`config.mk`:
```
export PLATFORM = ihp-sg13g2
export DESIGN_NAME = ram_playback_ctrl_flat
export DESIGN_NICKNAME = d
export VERILOG_FILES = /design/src/rtl/ram_playback_ctrl_pkg.sv /design/src/rtl/ram_playback_ctrl_if.sv /design/src/rtl/ram_playback_ctrl_dwell_timer.sv /design/src/rtl/ram_playback_ctrl.sv /design/src/flat_wrapper.sv
export SDC_FILE = /design/constraint.sdc
export NUM_CORES = 1
export LEC_CHECK = 0
export BUFFER_PORTS_ARGS = -buffer_cell sg13g2_buf_1
export CORE_MARGIN = 20
export CORE_UTILIZATION = 53
export DETAILED_ROUTE_END_ITERATION = 8
export GPL_ROUTABILITY_DRIVEN = 1
export GPL_TIMING_DRIVEN = 0
export PLACE_DENSITY = 0.87
export SLEW_MARGIN = 20
export SYNTH_ARGS = -nofsm -noshare
export SYNTH_HDL_FRONTEND = slang
export SYNTH_HIERARCHICAL = 1
export SYNTH_SLANG_ARGS = --single-unit
```
`constraint.sdc`:
```
create_clock -name clk -period 1.6 [get_ports clk]
set_input_delay 0.32 -clock clk [delete_from_list [all_inputs] [get_ports clk]]
set_output_delay 0.32 -clock clk [all_outputs]
set_load 0.1 [all_outputs]
```
`src/rtl/ram_playback_ctrl_pkg.sv`:
```
// Shared types and constants for the RAM playback controller.
package playback_pkg;

  typedef enum logic [1:0] {ST_IDLE, ST_LOAD, ST_SHOW, ST_DONE} pb_state_t;

  // Short dwell so a simulated playback finishes in a handful of cycles
  localparam int DWELL_SIM = 4;

endpackage

```
`src/rtl/ram_playback_ctrl_if.sv`:
```
// Start request, RAM read port and display outputs of the playback controller.
interface ram_playback_ctrl_if #(
  parameter int n = 4,
  parameter int m = 8
);

  logic         btn;
  logic [n-1:0] num_valid;
  logic [m-1:0] rd_data;
  logic [n-1:0] rd_addr;
  logic [m-1:0] disp_val;
  logic [n-1:0] disp_idx;
  logic [m-1:0] max_val;
  logic         busy;
  logic         done;

  modport master (
    output btn, num_valid, rd_data,
    input  rd_addr, disp_val, disp_idx, max_val, busy, done
  );

  modport slave (
    input  btn, num_valid, rd_data,
    output rd_addr, disp_val, disp_idx, max_val, busy, done
  );

endinterface

```
`src/rtl/ram_playback_ctrl_dwell_timer.sv`:
```
// Per-entry dwell timer; expire marks the last cycle an entry stays on display.
module dwell_timer #(
  parameter int DWELL = 50000000
) (
  input  logic clk,
  input  logic clr,
  input  logic rst_cnt,
  input  logic en,
  output logic expire
);

  localparam int CW = (DWELL > 1) ? $clog2(DWELL) : 1;
  localparam logic [CW-1:0] TC = CW'(DWELL - 1);
  localparam logic [CW-1:0] ONE = CW'(1);

  logic [CW-1:0] cnt;

  always_ff @(posedge clk) begin
    if (clr || rst_cnt) begin
      cnt <= '0;
    end else if (en) begin
      cnt <= cnt + ONE;
    end
  end

  assign expire = en && (cnt == TC);

endmodule

```
`src/rtl/ram_playback_ctrl.sv`:
```
// Plays stored averages back in address order, holding each for DWELL cycles
// and tracking the running maximum of the values shown.
module ram_playback_ctrl
  import playback_pkg::*;
#(
  parameter int n     = 4,
  parameter int m     = 8,
  parameter int DWELL = 50000000
) (
  input logic               clk,
  input logic               clr,
  ram_playback_ctrl_if.slave bus
);

  localparam logic [n-1:0] ONE = n'(1);

  pb_state_t    state, state_next;
  logic         btn_q;
  logic [n-1:0] lim, lim_next;
  logic [n-1:0] addr, addr_next;
  logic [m-1:0] disp_val, disp_val_next;
  logic [n-1:0] disp_idx, disp_idx_next;
  logic [m-1:0] max_val, max_val_next;
  logic         busy, busy_next;
  logic         done, done_next;
  logic         start;
  logic         rst_cnt;
  logic         en;
  logic         expire;

  dwell_timer #(.DWELL(DWELL)) u_timer (
    .clk     (clk),
    .clr     (clr),
    .rst_cnt (rst_cnt),
    .en      (en),
    .expire  (expire)
  );

  assign start = bus.btn & ~btn_q;

  always_ff @(posedge clk) begin
    if (clr) begin
      state    <= ST_IDLE;
      btn_q    <= 1'b0;
      lim      <= '0;
      addr     <= '0;
      disp_val <= '0;
      disp_idx <= '0;
      max_val  <= '0;
      busy     <= 1'b0;
      done     <= 1'b0;
    end else begin
      state    <= state_next;
      btn_q    <= bus.btn;
      lim      <= lim_next;
      addr     <= addr_next;
      disp_val <= disp_val_next;
      disp_idx <= disp_idx_next;
      max_val  <= max_val_next;
      busy     <= busy_next;
      done     <= done_next;
    end
  end

  always_comb begin
    state_next    = state;
    lim_next      = lim;
    addr_next     = addr;
    disp_val_next = disp_val;
    disp_idx_next = disp_idx;
    max_val_next  = max_val;
    busy_next     = busy;
    done_next     = 1'b0;
    rst_cnt       = 1'b0;
    en            = 1'b0;
    case (state)
      ST_IDLE, ST_DONE: begin
        if (start) begin
          lim_next     = bus.num_valid;
          addr_next    = '0;
          max_val_next = '0;
          if (bus.num_valid == '0) begin
            state_next = ST_DONE;
            done_next  = 1'b1;
          end else begin
            state_next = ST_LOAD;
            busy_next  = 1'b1;
          end
        end
      end
      ST_LOAD: begin
        disp_val_next = bus.rd_data;
        disp_idx_next = addr;
        if (bus.rd_data > max_val) begin
          max_val_next = bus.rd_data;
        end
        rst_cnt    = 1'b1;
        state_next = ST_SHOW;
      end
      ST_SHOW: begin
        en = 1'b1;
        if (expire) begin
          // Stop on the last latched entry; the address never runs past lim-1
          if (addr == lim - ONE) begin
            state_next = ST_DONE;
            done_next  = 1'b1;
            busy_next  = 1'b0;
          end else begin
            addr_next  = addr + ONE;
            state_next = ST_LOAD;
          end
        end
      end
      default: state_next = ST_IDLE;
    endcase
  end

  assign bus.rd_addr  = addr;
  assign bus.disp_val = disp_val;
  assign bus.disp_idx = disp_idx;
  assign bus.max_val  = max_val;
  assign bus.busy     = busy;
  assign bus.done     = done;

endmodule

```
`src/flat_wrapper.sv`:
```
// flat-port wrapper written by rule: the top's interface ports become plain ports
module ram_playback_ctrl_flat import playback_pkg::*;
#(
  parameter int n     = 4,
  parameter int m     = 8,
  parameter int DWELL = 50000000
)
  (clk, clr, bus_btn, bus_num_valid, bus_rd_data, bus_rd_addr, bus_disp_val, bus_disp_idx, bus_max_val, bus_busy, bus_done);
  ram_playback_ctrl_if #(.n(n), .m(m)) bus_i ();
  input logic clk;
  input logic clr;
  input wire logic [$bits(bus_i.btn)-1:0] bus_btn;
  input wire logic [$bits(bus_i.num_valid)-1:0] bus_num_valid;
  input wire logic [$bits(bus_i.rd_data)-1:0] bus_rd_data;
  output wire logic [$bits(bus_i.rd_addr)-1:0] bus_rd_addr;
  output wire logic [$bits(bus_i.disp_val)-1:0] bus_disp_val;
  output wire logic [$bits(bus_i.disp_idx)-1:0] bus_disp_idx;
  output wire logic [$bits(bus_i.max_val)-1:0] bus_max_val;
  output wire logic [$bits(bus_i.busy)-1:0] bus_busy;
  output wire logic [$bits(bus_i.done)-1:0] bus_done;
  assign bus_i.btn = bus_btn;
  assign bus_i.num_valid = bus_num_valid;
  assign bus_i.rd_data = bus_rd_data;
  assign bus_rd_addr = bus_i.rd_addr;
  assign bus_disp_val = bus_i.disp_val;
  assign bus_disp_idx = bus_i.disp_idx;
  assign bus_max_val = bus_i.max_val;
  assign bus_busy = bus_i.busy;
  assign bus_done = bus_i.done;
  ram_playback_ctrl #(.n(n), .m(m), .DWELL(DWELL)) u_core (.clk(clk), .clr(clr), .bus(bus_i));
endmodule
```
==> impl_results.md, run 1 <==
* Highest routed layer: Metal5
* IO Pins at 41
* Top post-synthesis cells by area: dfrbpq_1 48%, a21oi_1 5.7%, nand2_1 5.1%
* # diodes at 0
* Crit. End Element: flip-flop
* Skew-Pair Late Insertion Delay at 0.33 ns
* Routed Metal3 length at 4720 µm
* Cell Area, Synth at 6010 µm²
* DRC errors left at 0
* Final worst setup slack at -0.0751 ns
* Commonest cells after routing, fill and taps aside: 79 x buf_1, 59 x tiehi, 54 x dfrbpq_1
* Max-fanout violation count at 1
* Final Hold Vio Count at 0
* WL Metal2 at 6740 µm
* HPWL Detailed at 8880 µm
* I/O Buffers at 40
* Setup CP Type: reg -> reg
* DR pass1 iterations at 5
* CP required at 1.80 ns
* Commonest non-fill, non-tap cell in the layout: buf_1
* H-Tree Depth at 4
* Height of the chip at 147 µm
* Initial Utilization at 55.5%
* Layout cell share with drive strength beyond 1 at 8.97%
* Register area share after synthesis at 48.1%
* Worst slew pin tran at 0.444 ns
* Vias in the first global route at 3047
* Final wirelength at 12500 µm
* Global-route wire length before repair at 19400 µm
* Crit start category: flip-flop
* Final nets at 536
* Placed cells at 486
* Largest net degree at the start of global routing at 17
* Tmin final at 1.68 ns
* Vias at 3259
* Total CTS buffers at 17
* Die Wd at 147 µm
* Core Box Area at 10800 µm²
* CTS sink cnt at 59
* Routed length per placed instance at 23.9 µm
* Final number of setup-violating endpoints at 5
* Netlist cell types at 36
* FF-to-FF End: u_core/bus.rd_addr[2]$_SDFFE_PP0P_
* Overall Power at 0.00365 W
* Fin area at 7450 µm²
* Reg clk slew, reported paths at 0.03 ns
* Vias per cell at 6.22
* Synth Warn # at 5
* Worst-path fanout max at 6
* Total die area at 21500 µm²
* Synthesis-stage register bit count at 59
* Post-CTS Hold Buffers at 0
* Synth Instances at 372
* Syn avg cell area at 16.2 µm²
* Failing checks: max-fanout violations, negative setup slack
* GPL Wtd Cong at 0.518
* Tcrit/Tclk final at 105%
* F_max at 0.597 GHz
* Worst r2r src: u_core/u_timer/cnt[6]$_SDFFE_PP0P_
* Metal4 wire length at 1050 µm
* Area Growth Syn to Fin at 23.9%
* Max Slew Vio Count at 0
* Hold wc startpoint: bus_btn
* Non-filler instance count after layout at 524
* Iter 0 DRT Violations at 344
* R2r setup slk at -0.08 ns
* Setup TNS at -0.287 ns
* Max-slew headroom at 82.3%
* Deepest clock path buffer count at 2
* ANT nets after route at 0
* CTS tree: done
* Reg2Reg Depth at 11
* Clock skew at 0.00390 ns
* Yosys top cell by area: dfrbpq_1
* Worst hold stages at 2
* Worst hold path type: in -> reg
* Pwr per Cell Area at 490 nW/µm²
* Antenna violations before repair at 0
* Well Taps at 0
* Static Leakage at 253 nW
* Clock tree root buffer cell: buf_4
* Row count at 27
* WHS Endpoint: u_core/btn_q$_SDFF_PP0_
* Peak supply drop at 0.00836 V
* Run status: finished, violations left
* Unrepaired setup endpoints after global routing: true
* Dominant synthesized flop cell: dfrbpq_1
* CP arrival at 1.87 ns
* Dpl cell area at 6870 µm²
* Max-cap violation count at 0
* Total congestion overflow at 0
* Final Core Density at 68.8%
* Top-area cell type share of the netlist area at 48.1%
* GRT Resource Usage Total at 7.97%
[what timing repair did]
action | in CTS | in global routing
gates resized for setup | 9 | 12
setup buffers | 9 | 10
setup endpoints to repair | 24 | 29
pin swaps | 6 | 5
[layout make-up]
class                   count  area [µm²]
repair buffers             75         591
multi-input cells         277        2840
flip-flops and latches     59        2900
fillers                   505        3380
clock inverters             5        27.2
tie cells                  59         428
inverters                  15        88.9
plain buffers              17         176
clock buffers              17         392
[layer usage]
metal / up-vias / track usage [%]
Metal4: 6 / 0.365
Metal5: - / 0
Metal3: 215 / 10.9
Metal1: 1586 / -
Metal2: 1452 / 22.1
[kinds of logic (layout without fill, tap and decap cells)]
| family | after synthesis | in the layout | synth area share [%] |
|---|---|---|---|
| AOI/OAI and AO/OA | 71 | 71 | 11.5 |
| xor gates and xnor gates | 20 | 20 | 4.83 |
| buffers and inverters | 34 | 129 | 4.59 |
| DFF | 59 | 59 | 48.1 |
| muxes | 12 | 12 | 3.62 |
| other | 2 | 59 | 0.241 |
| and+or+nand+nor | 174 | 174 | 27.2 |
[how the worst max path moves through the flow]
stage / startpoint / end / cells past startpoint / slack (ns)
after floorplan: u_core/state[0]$_SDFFE_PP0P_ / u_core/bus.rd_addr[1]$_SDFFE_PP0P_ / 13 / -0.07
after global placement: u_core/state[0]$_SDFFE_PP0P_ / u_core/bus.rd_addr[2]$_SDFFE_PP0P_ / 13 / -0.26
after detailed placement: u_core/state[0]$_SDFFE_PP0P_ / u_core/bus.rd_addr[2]$_SDFFE_PP0P_ / 14 / -0.46
after CTS: u_core/state[0]$_SDFFE_PP0P_ / u_core/bus.rd_addr[1]$_SDFFE_PP0P_ / 14 / -0.19
after global routing: u_core/u_timer/cnt[3]$_SDFFE_PP0P_ / u_core/bus.rd_addr[1]$_SDFFE_PP0P_ / 11 / -0.19
final: u_core/u_timer/cnt[6]$_SDFFE_PP0P_ / u_core/bus.rd_addr[2]$_SDFFE_PP0P_ / 11 / -0.08
[registers in the layout, summed over array words and instances (netlist names)]
register / count
u_core/bus.done: 1
u_core/lim: 4
u_core/u_timer/cnt: 26
u_core/bus.max_val: 8
u_core/bus.busy: 1
u_core/btn_q: 1
u_core/bus.disp_idx: 4
u_core/bus.disp_val: 8
u_core/bus.rd_addr: 4
u_core/state: 2
[through the flow]
| stage | hold WS (ns) | setup slack [ns] |
|---|---|---|
| after floorplan | 0.286 | -0.0659 |
| after detailed placement | 0.291 | -0.457 |
| after CTS | 0.140 | -0.194 |
| after global routing | 0.131 | -0.188 |
| final | 0.147 | -0.0751 |
| after global placement | 0.285 | -0.257 |
[worst max-delay path: stages (launching register included)]
cell and delay, ns:
dfrbpq_2 0.20, and4_1 0.20, buf_8 0.10, buf_16 0.07, nand4_1 0.18, nor2_2 0.11
nor2_2 0.05, a21o_1 0.11, a21o_1 0.14, a21oi_2 0.12, mux2_1 0.19, a21oi_1 0.08
[report_power, final]
| group | internal (W) | switching [W] | total [W] |
|---|---|---|---|
| Sequential | 0.00205 | 0.0000247 | 0.00208 |
| Clock | 0.000761 | 0.000437 | 0.00120 |
| Combinational | 0.000122 | 0.000250 | 0.000372 |
| Total | 0.00293 | 0.000712 | 0.00365 |
[Yosys cell counts, types with 3 or more instances]
master	n
or3_1	8
nand4_1	13
buf_4	4
and2_1	12
nand2_1	42
and3_1	4
nand3_1	16
xor2_1	13
dfrbpq_1	59
nor3_1	3
inv_1	13
buf_2	4
nor2b_1	12
nor2_1	27
nor4_1	4
xnor2_1	7
nand3b_1	5
a22oi_1	3
buf_1	10
nand2b_1	12
a21oi_1	38
o21ai_1	22
and4_1	6
mux2_1	12
a221oi_1	5
Power figures use the tool's default switching activity.
==> run 2: changes to the inputs <==
--- a/config.mk
+++ b/config.mk
@@ -5,15 +5,17 @@
 export SDC_FILE = /design/constraint.sdc
 export NUM_CORES = 1
 export LEC_CHECK = 0
+export ABC_AREA = 1
 export BUFFER_PORTS_ARGS = -buffer_cell sg13g2_buf_1
 export CORE_MARGIN = 20
-export CORE_UTILIZATION = 53
+export CORE_UTILIZATION = 52
 export DETAILED_ROUTE_END_ITERATION = 8
 export GPL_ROUTABILITY_DRIVEN = 1
 export GPL_TIMING_DRIVEN = 0
-export PLACE_DENSITY = 0.87
+export PLACE_DENSITY = 0.86
 export SLEW_MARGIN = 20
 export SYNTH_ARGS = -nofsm -noshare
 export SYNTH_HDL_FRONTEND = slang
 export SYNTH_HIERARCHICAL = 1
 export SYNTH_SLANG_ARGS = --single-unit
+export TNS_END_PERCENT = 20
==> impl_results.md, run 2 <==
* Layout cell share with drive strength beyond 1 at 12.5% (+3.5 points)
* GPL Wtd Cong at 0.519 (+0.14%)
* Initial Utilization at 53.8% (-1.8 points)
* IO Pins at 41 (unchanged)
* Top-area cell type share of the netlist area at 50.1% (+2.0 points)
* Count leader, synth: nand2_1
* Pwr per Cell Area at 772 nW/µm² (+58%)
* Biggest regs: u_core/u_timer/cnt (26), u_core/bus.disp_val (8), u_core/bus.max_val (8)
* Final nets at 557 (+3.9%)
* Gate power share at 34.4% (+24 points)
* Area of the multi-input gates at 2450 µm² (-14%)
* Storage element area at 2890 µm² (-0.25%)
* Final Hold Vio Count at 0 (unchanged)
* Metal4 wire length at 400 µm (-62%)
* Largest register FFs at 26 (unchanged)
* CP arrival at 1.78 ns (-0.09 ns)
* ANT nets after route at 0 (unchanged)
* Skew-Pair Late Insertion Delay at 0.33 ns (about the same)
* Vias in the first global route at 2834 (-7.0%)
* Synth Warn # at 5 (unchanged)
* Dominant synthesized flop cell: dfrbpq_1
* Clock skew at 0.0109 ns (+0.00705 ns)
* CP required at 1.81 ns (about the same)
* Top reg by flops: u_core/u_timer/cnt
* Max-fanout violation count at 1 (unchanged)
* Flop pwr share at 44.2% (-13 points)
* Height of the chip at 145 µm (-0.81%)
* Final number of setup-violating endpoints at 0 (-5)
* Metal4 usage at 0.0435% (-0.32 points)
* Final wirelength at 10500 µm (-16%)
* Routed length per placed instance at 19.3 µm (-19%)
* Max Slew Vio Count at 0 (unchanged)
* HPWL Detailed at 7880 µm (-11%)
* Power Internal at 0.00367 W (+25%)
* DR pass1 iterations at 5 (unchanged)
* Total congestion overflow at 0 (unchanged)
* Top post-synthesis cells by area: dfrbpq_1 50%, nand2_1 9.2%, nor2_1 5.5%
* # diodes at 0 (unchanged)
* DRC errors left at 0 (unchanged)
* Register area share after synthesis at 50.1% (+2.0 points)
* Final worst setup slack at 0.0225 ns (+0.0976 ns)
* Routed Metal3 length at 4480 µm (-5.1%)
* Tmin final at 1.58 ns (-0.0976 ns)
* Global-route wire length before repair at 16400 µm (-15%)
* Worst slew pin tran at 0.441 ns (-0.00368 ns)
* I/O Buffers at 40 (unchanged)
* Setup CP Type: reg -> reg
* Failing checks: max-fanout violations
* Worst hold path type: in -> reg
* Vias per cell at 5.36 (-14%)
* Syn avg cell area at 14.5 µm² (-11%)
* CTS sink cnt at 59 (unchanged)
* Most instantiated cells after synthesis: 73 x nand2_1, 59 x dfrbpq_1, 50 x inv_1, 44 x nor2_1, 34 x a21oi_1
* Net Sw Power at 0.00188 W (+160%)
* Synth Instances at 399 (+7.3%)
* Deepest clock path buffer count at 2 (unchanged)
* Area Growth Syn to Fin at 24.5%
* Yosys top cell by area: dfrbpq_1
* Setup TNS at 0 ns (+0.287 ns)
* GRT Resource Usage Total at 6.80% (-1.2 points)
* Iter 0 DRT Violations at 128 (-63%)
* Total die area at 21100 µm² (-1.6%)
* Crit. End Element: flip-flop
* Cell Area, Synth at 5770 µm² (-4.0%)
* Antenna violations before repair at 0 (unchanged)
* Tcrit/Tclk final at 98.6% (-6.1 points)
* Row count at 27 (unchanged)
* Metal3 usage at 11.1% (+0.26 points)
* Peak supply drop at 0.0116 V (+39%)
* R2r setup slk at 0.02 ns (+0.10 ns)
* Non-filler instance count after layout at 545 (+4.0%)
* Max-slew headroom at 82.4% (+0.15 points)
* Clock tree root buffer cell: buf_4
* Netlist cell types at 29 (-19%)
* F_max at 0.634 GHz (+6.2%)
* Grt Metal2 use at 16.7% (-5.4 points)
* Hold WS at 0.160 ns (+0.0129 ns)
* Largest net degree at the start of global routing at 17 (unchanged)
* Core Box Area at 10700 µm² (-0.91%)
* Clock share of power at 21.4% (-11 points)
* H-Tree Depth at 4 (unchanged)
* Fillcell total at 543 (+7.5%)
* Reg clk slew, reported paths at 0.03 ns (about the same)
* Vias at 2921 (-10%)
* Commonest cells after routing, fill and taps aside: 73 x nand2_1, 64 x buf_1, 59 x tiehi
* WL Metal2 at 5610 µm (-17%)
* Max-cap violation count at 0 (unchanged)
* Placed cells at 508 (+4.5%)
* Post-CTS Hold Buffers at 0 (unchanged)
* Worst-path fanout max at 6 (unchanged)
* CTS tree: done
* Synthesis-stage register bit count at 59 (unchanged)
* Commonest non-fill, non-tap cell in the layout: nand2_1
* Run status: finished, violations left
* Well Taps at 0 (unchanged)
* Post-place setup slack at -0.323 ns (+0.134 ns)
* Static Leakage at 255 nW (+0.66%)
* Total CTS buffers at 17 (unchanged)
* Sw Ratio at 33.8% (+14 points)
* Grt peak-use layer: Metal2
* Crit start category: flip-flop
* Die Wd at 145 µm (-0.81%)
[run 2: cell types whose count changed after synthesis, moves of 12 or more]
cell,previous run,this run
nor3_1,3,19
inv_1,13,50
nor2_1,27,44
nand2_1,42,73
mux2_1,12,0
[run 2: what timing repair did]
item                       CTS  global route
pin swaps                    1             5
setup endpoints to repair   25            17
gates resized for setup     10            12
setup buffers                1            14
[run 2: power groups by stage]
| stage | clock network (W) | logic [W] | registers (W) |
|---|---|---|---|
| after global placement | 0 | 0.00167 | 0.00246 |
| after CTS | 0.00122 | 0.00178 | 0.00245 |
| after detailed placement | 0 | 0.00174 | 0.00247 |
| final | 0.00119 | 0.00191 | 0.00245 |
| after global routing | 0.00129 | 0.00205 | 0.00247 |
| after floorplan | 0 | 0.000776 | 0.00309 |
[run 2: routing by layer]
| metal | vias to the layer above | part of all wire, % |
|---|---|---|
| Metal5 | - | 0.21 |
| Metal4 | 2 | 3.8 |
| Metal1 | 1553 | - |
| Metal2 | 1279 | 53 |
| Metal3 | 87 | 43 |
[run 2: logic make-up after synthesis]
| family | after synthesis | share of synthesized area, % |
|---|---|---|
| other cells | 2 | 0.252 |
| flops | 59 | 50.1 |
| buf+inv | 67 | 7.70 |
| simple gates | 208 | 31.1 |
| compound gates | 55 | 8.81 |
| xor+xnor | 8 | 2.01 |
[run 2: worst max-delay path: stages (launching register included)]
cell and delay [ns]:
dfrbpq_2 0.20, nor2b_2 0.13, buf_8 0.10, inv_4 0.03, nor3_2 0.07, nand2_1 0.08
nor4_2 0.18, inv_1 0.07, a21o_1 0.15, buf_1 0.09, buf_1 0.08, inv_1 0.06
nand4_1 0.12, a21oi_1 0.10
[run 2: layout make-up]
class / count / area share [%]
Buffer: 10 / 1.72
Clock buffer: 17 / 5.45
Clock inverter: 5 / 0.379
Inverter: 57 / 4.60
Multi-Input combinational cell: 271 / 34.1
Sequential cell: 59 / 40.3
Tie cell: 59 / 5.96
Timing Repair Buffer: 67 / 7.50
[run 2: path summary, 6_finish.rpt]
| kind | start | endpoint | cells past startpoint |
|---|---|---|---|
| max reg2reg | u_core/state[1]$_SDFFE_PP0P_ | u_core/bus.busy$_SDFFE_PP0P_ | 13 |
| min | bus_btn | u_core/btn_q$_SDFF_PP0_ | 3 |
| max | u_core/state[1]$_SDFFE_PP0P_ | u_core/bus.busy$_SDFFE_PP0P_ | 13 |
| min reg2reg | u_core/u_timer/cnt[13]$_SDFFE_PP0P_ | u_core/u_timer/cnt[13]$_SDFFE_PP0P_ | 2 |
[run 2: stage by stage]
stage / util (%) / instance area [µm²] / power (W)
3_5_place_dp: 61.2 / 6560 / 0.00422
2_1_floorplan: - / 6180 / 0.00386
6_report: 67.0 / 7190 / 0.00555
4_1_cts: 65.5 / 7030 / 0.00546
5_1_grt: 67.0 / 7190 / 0.00581
3_3_place_gp: 60.3 / 6470 / 0.00413
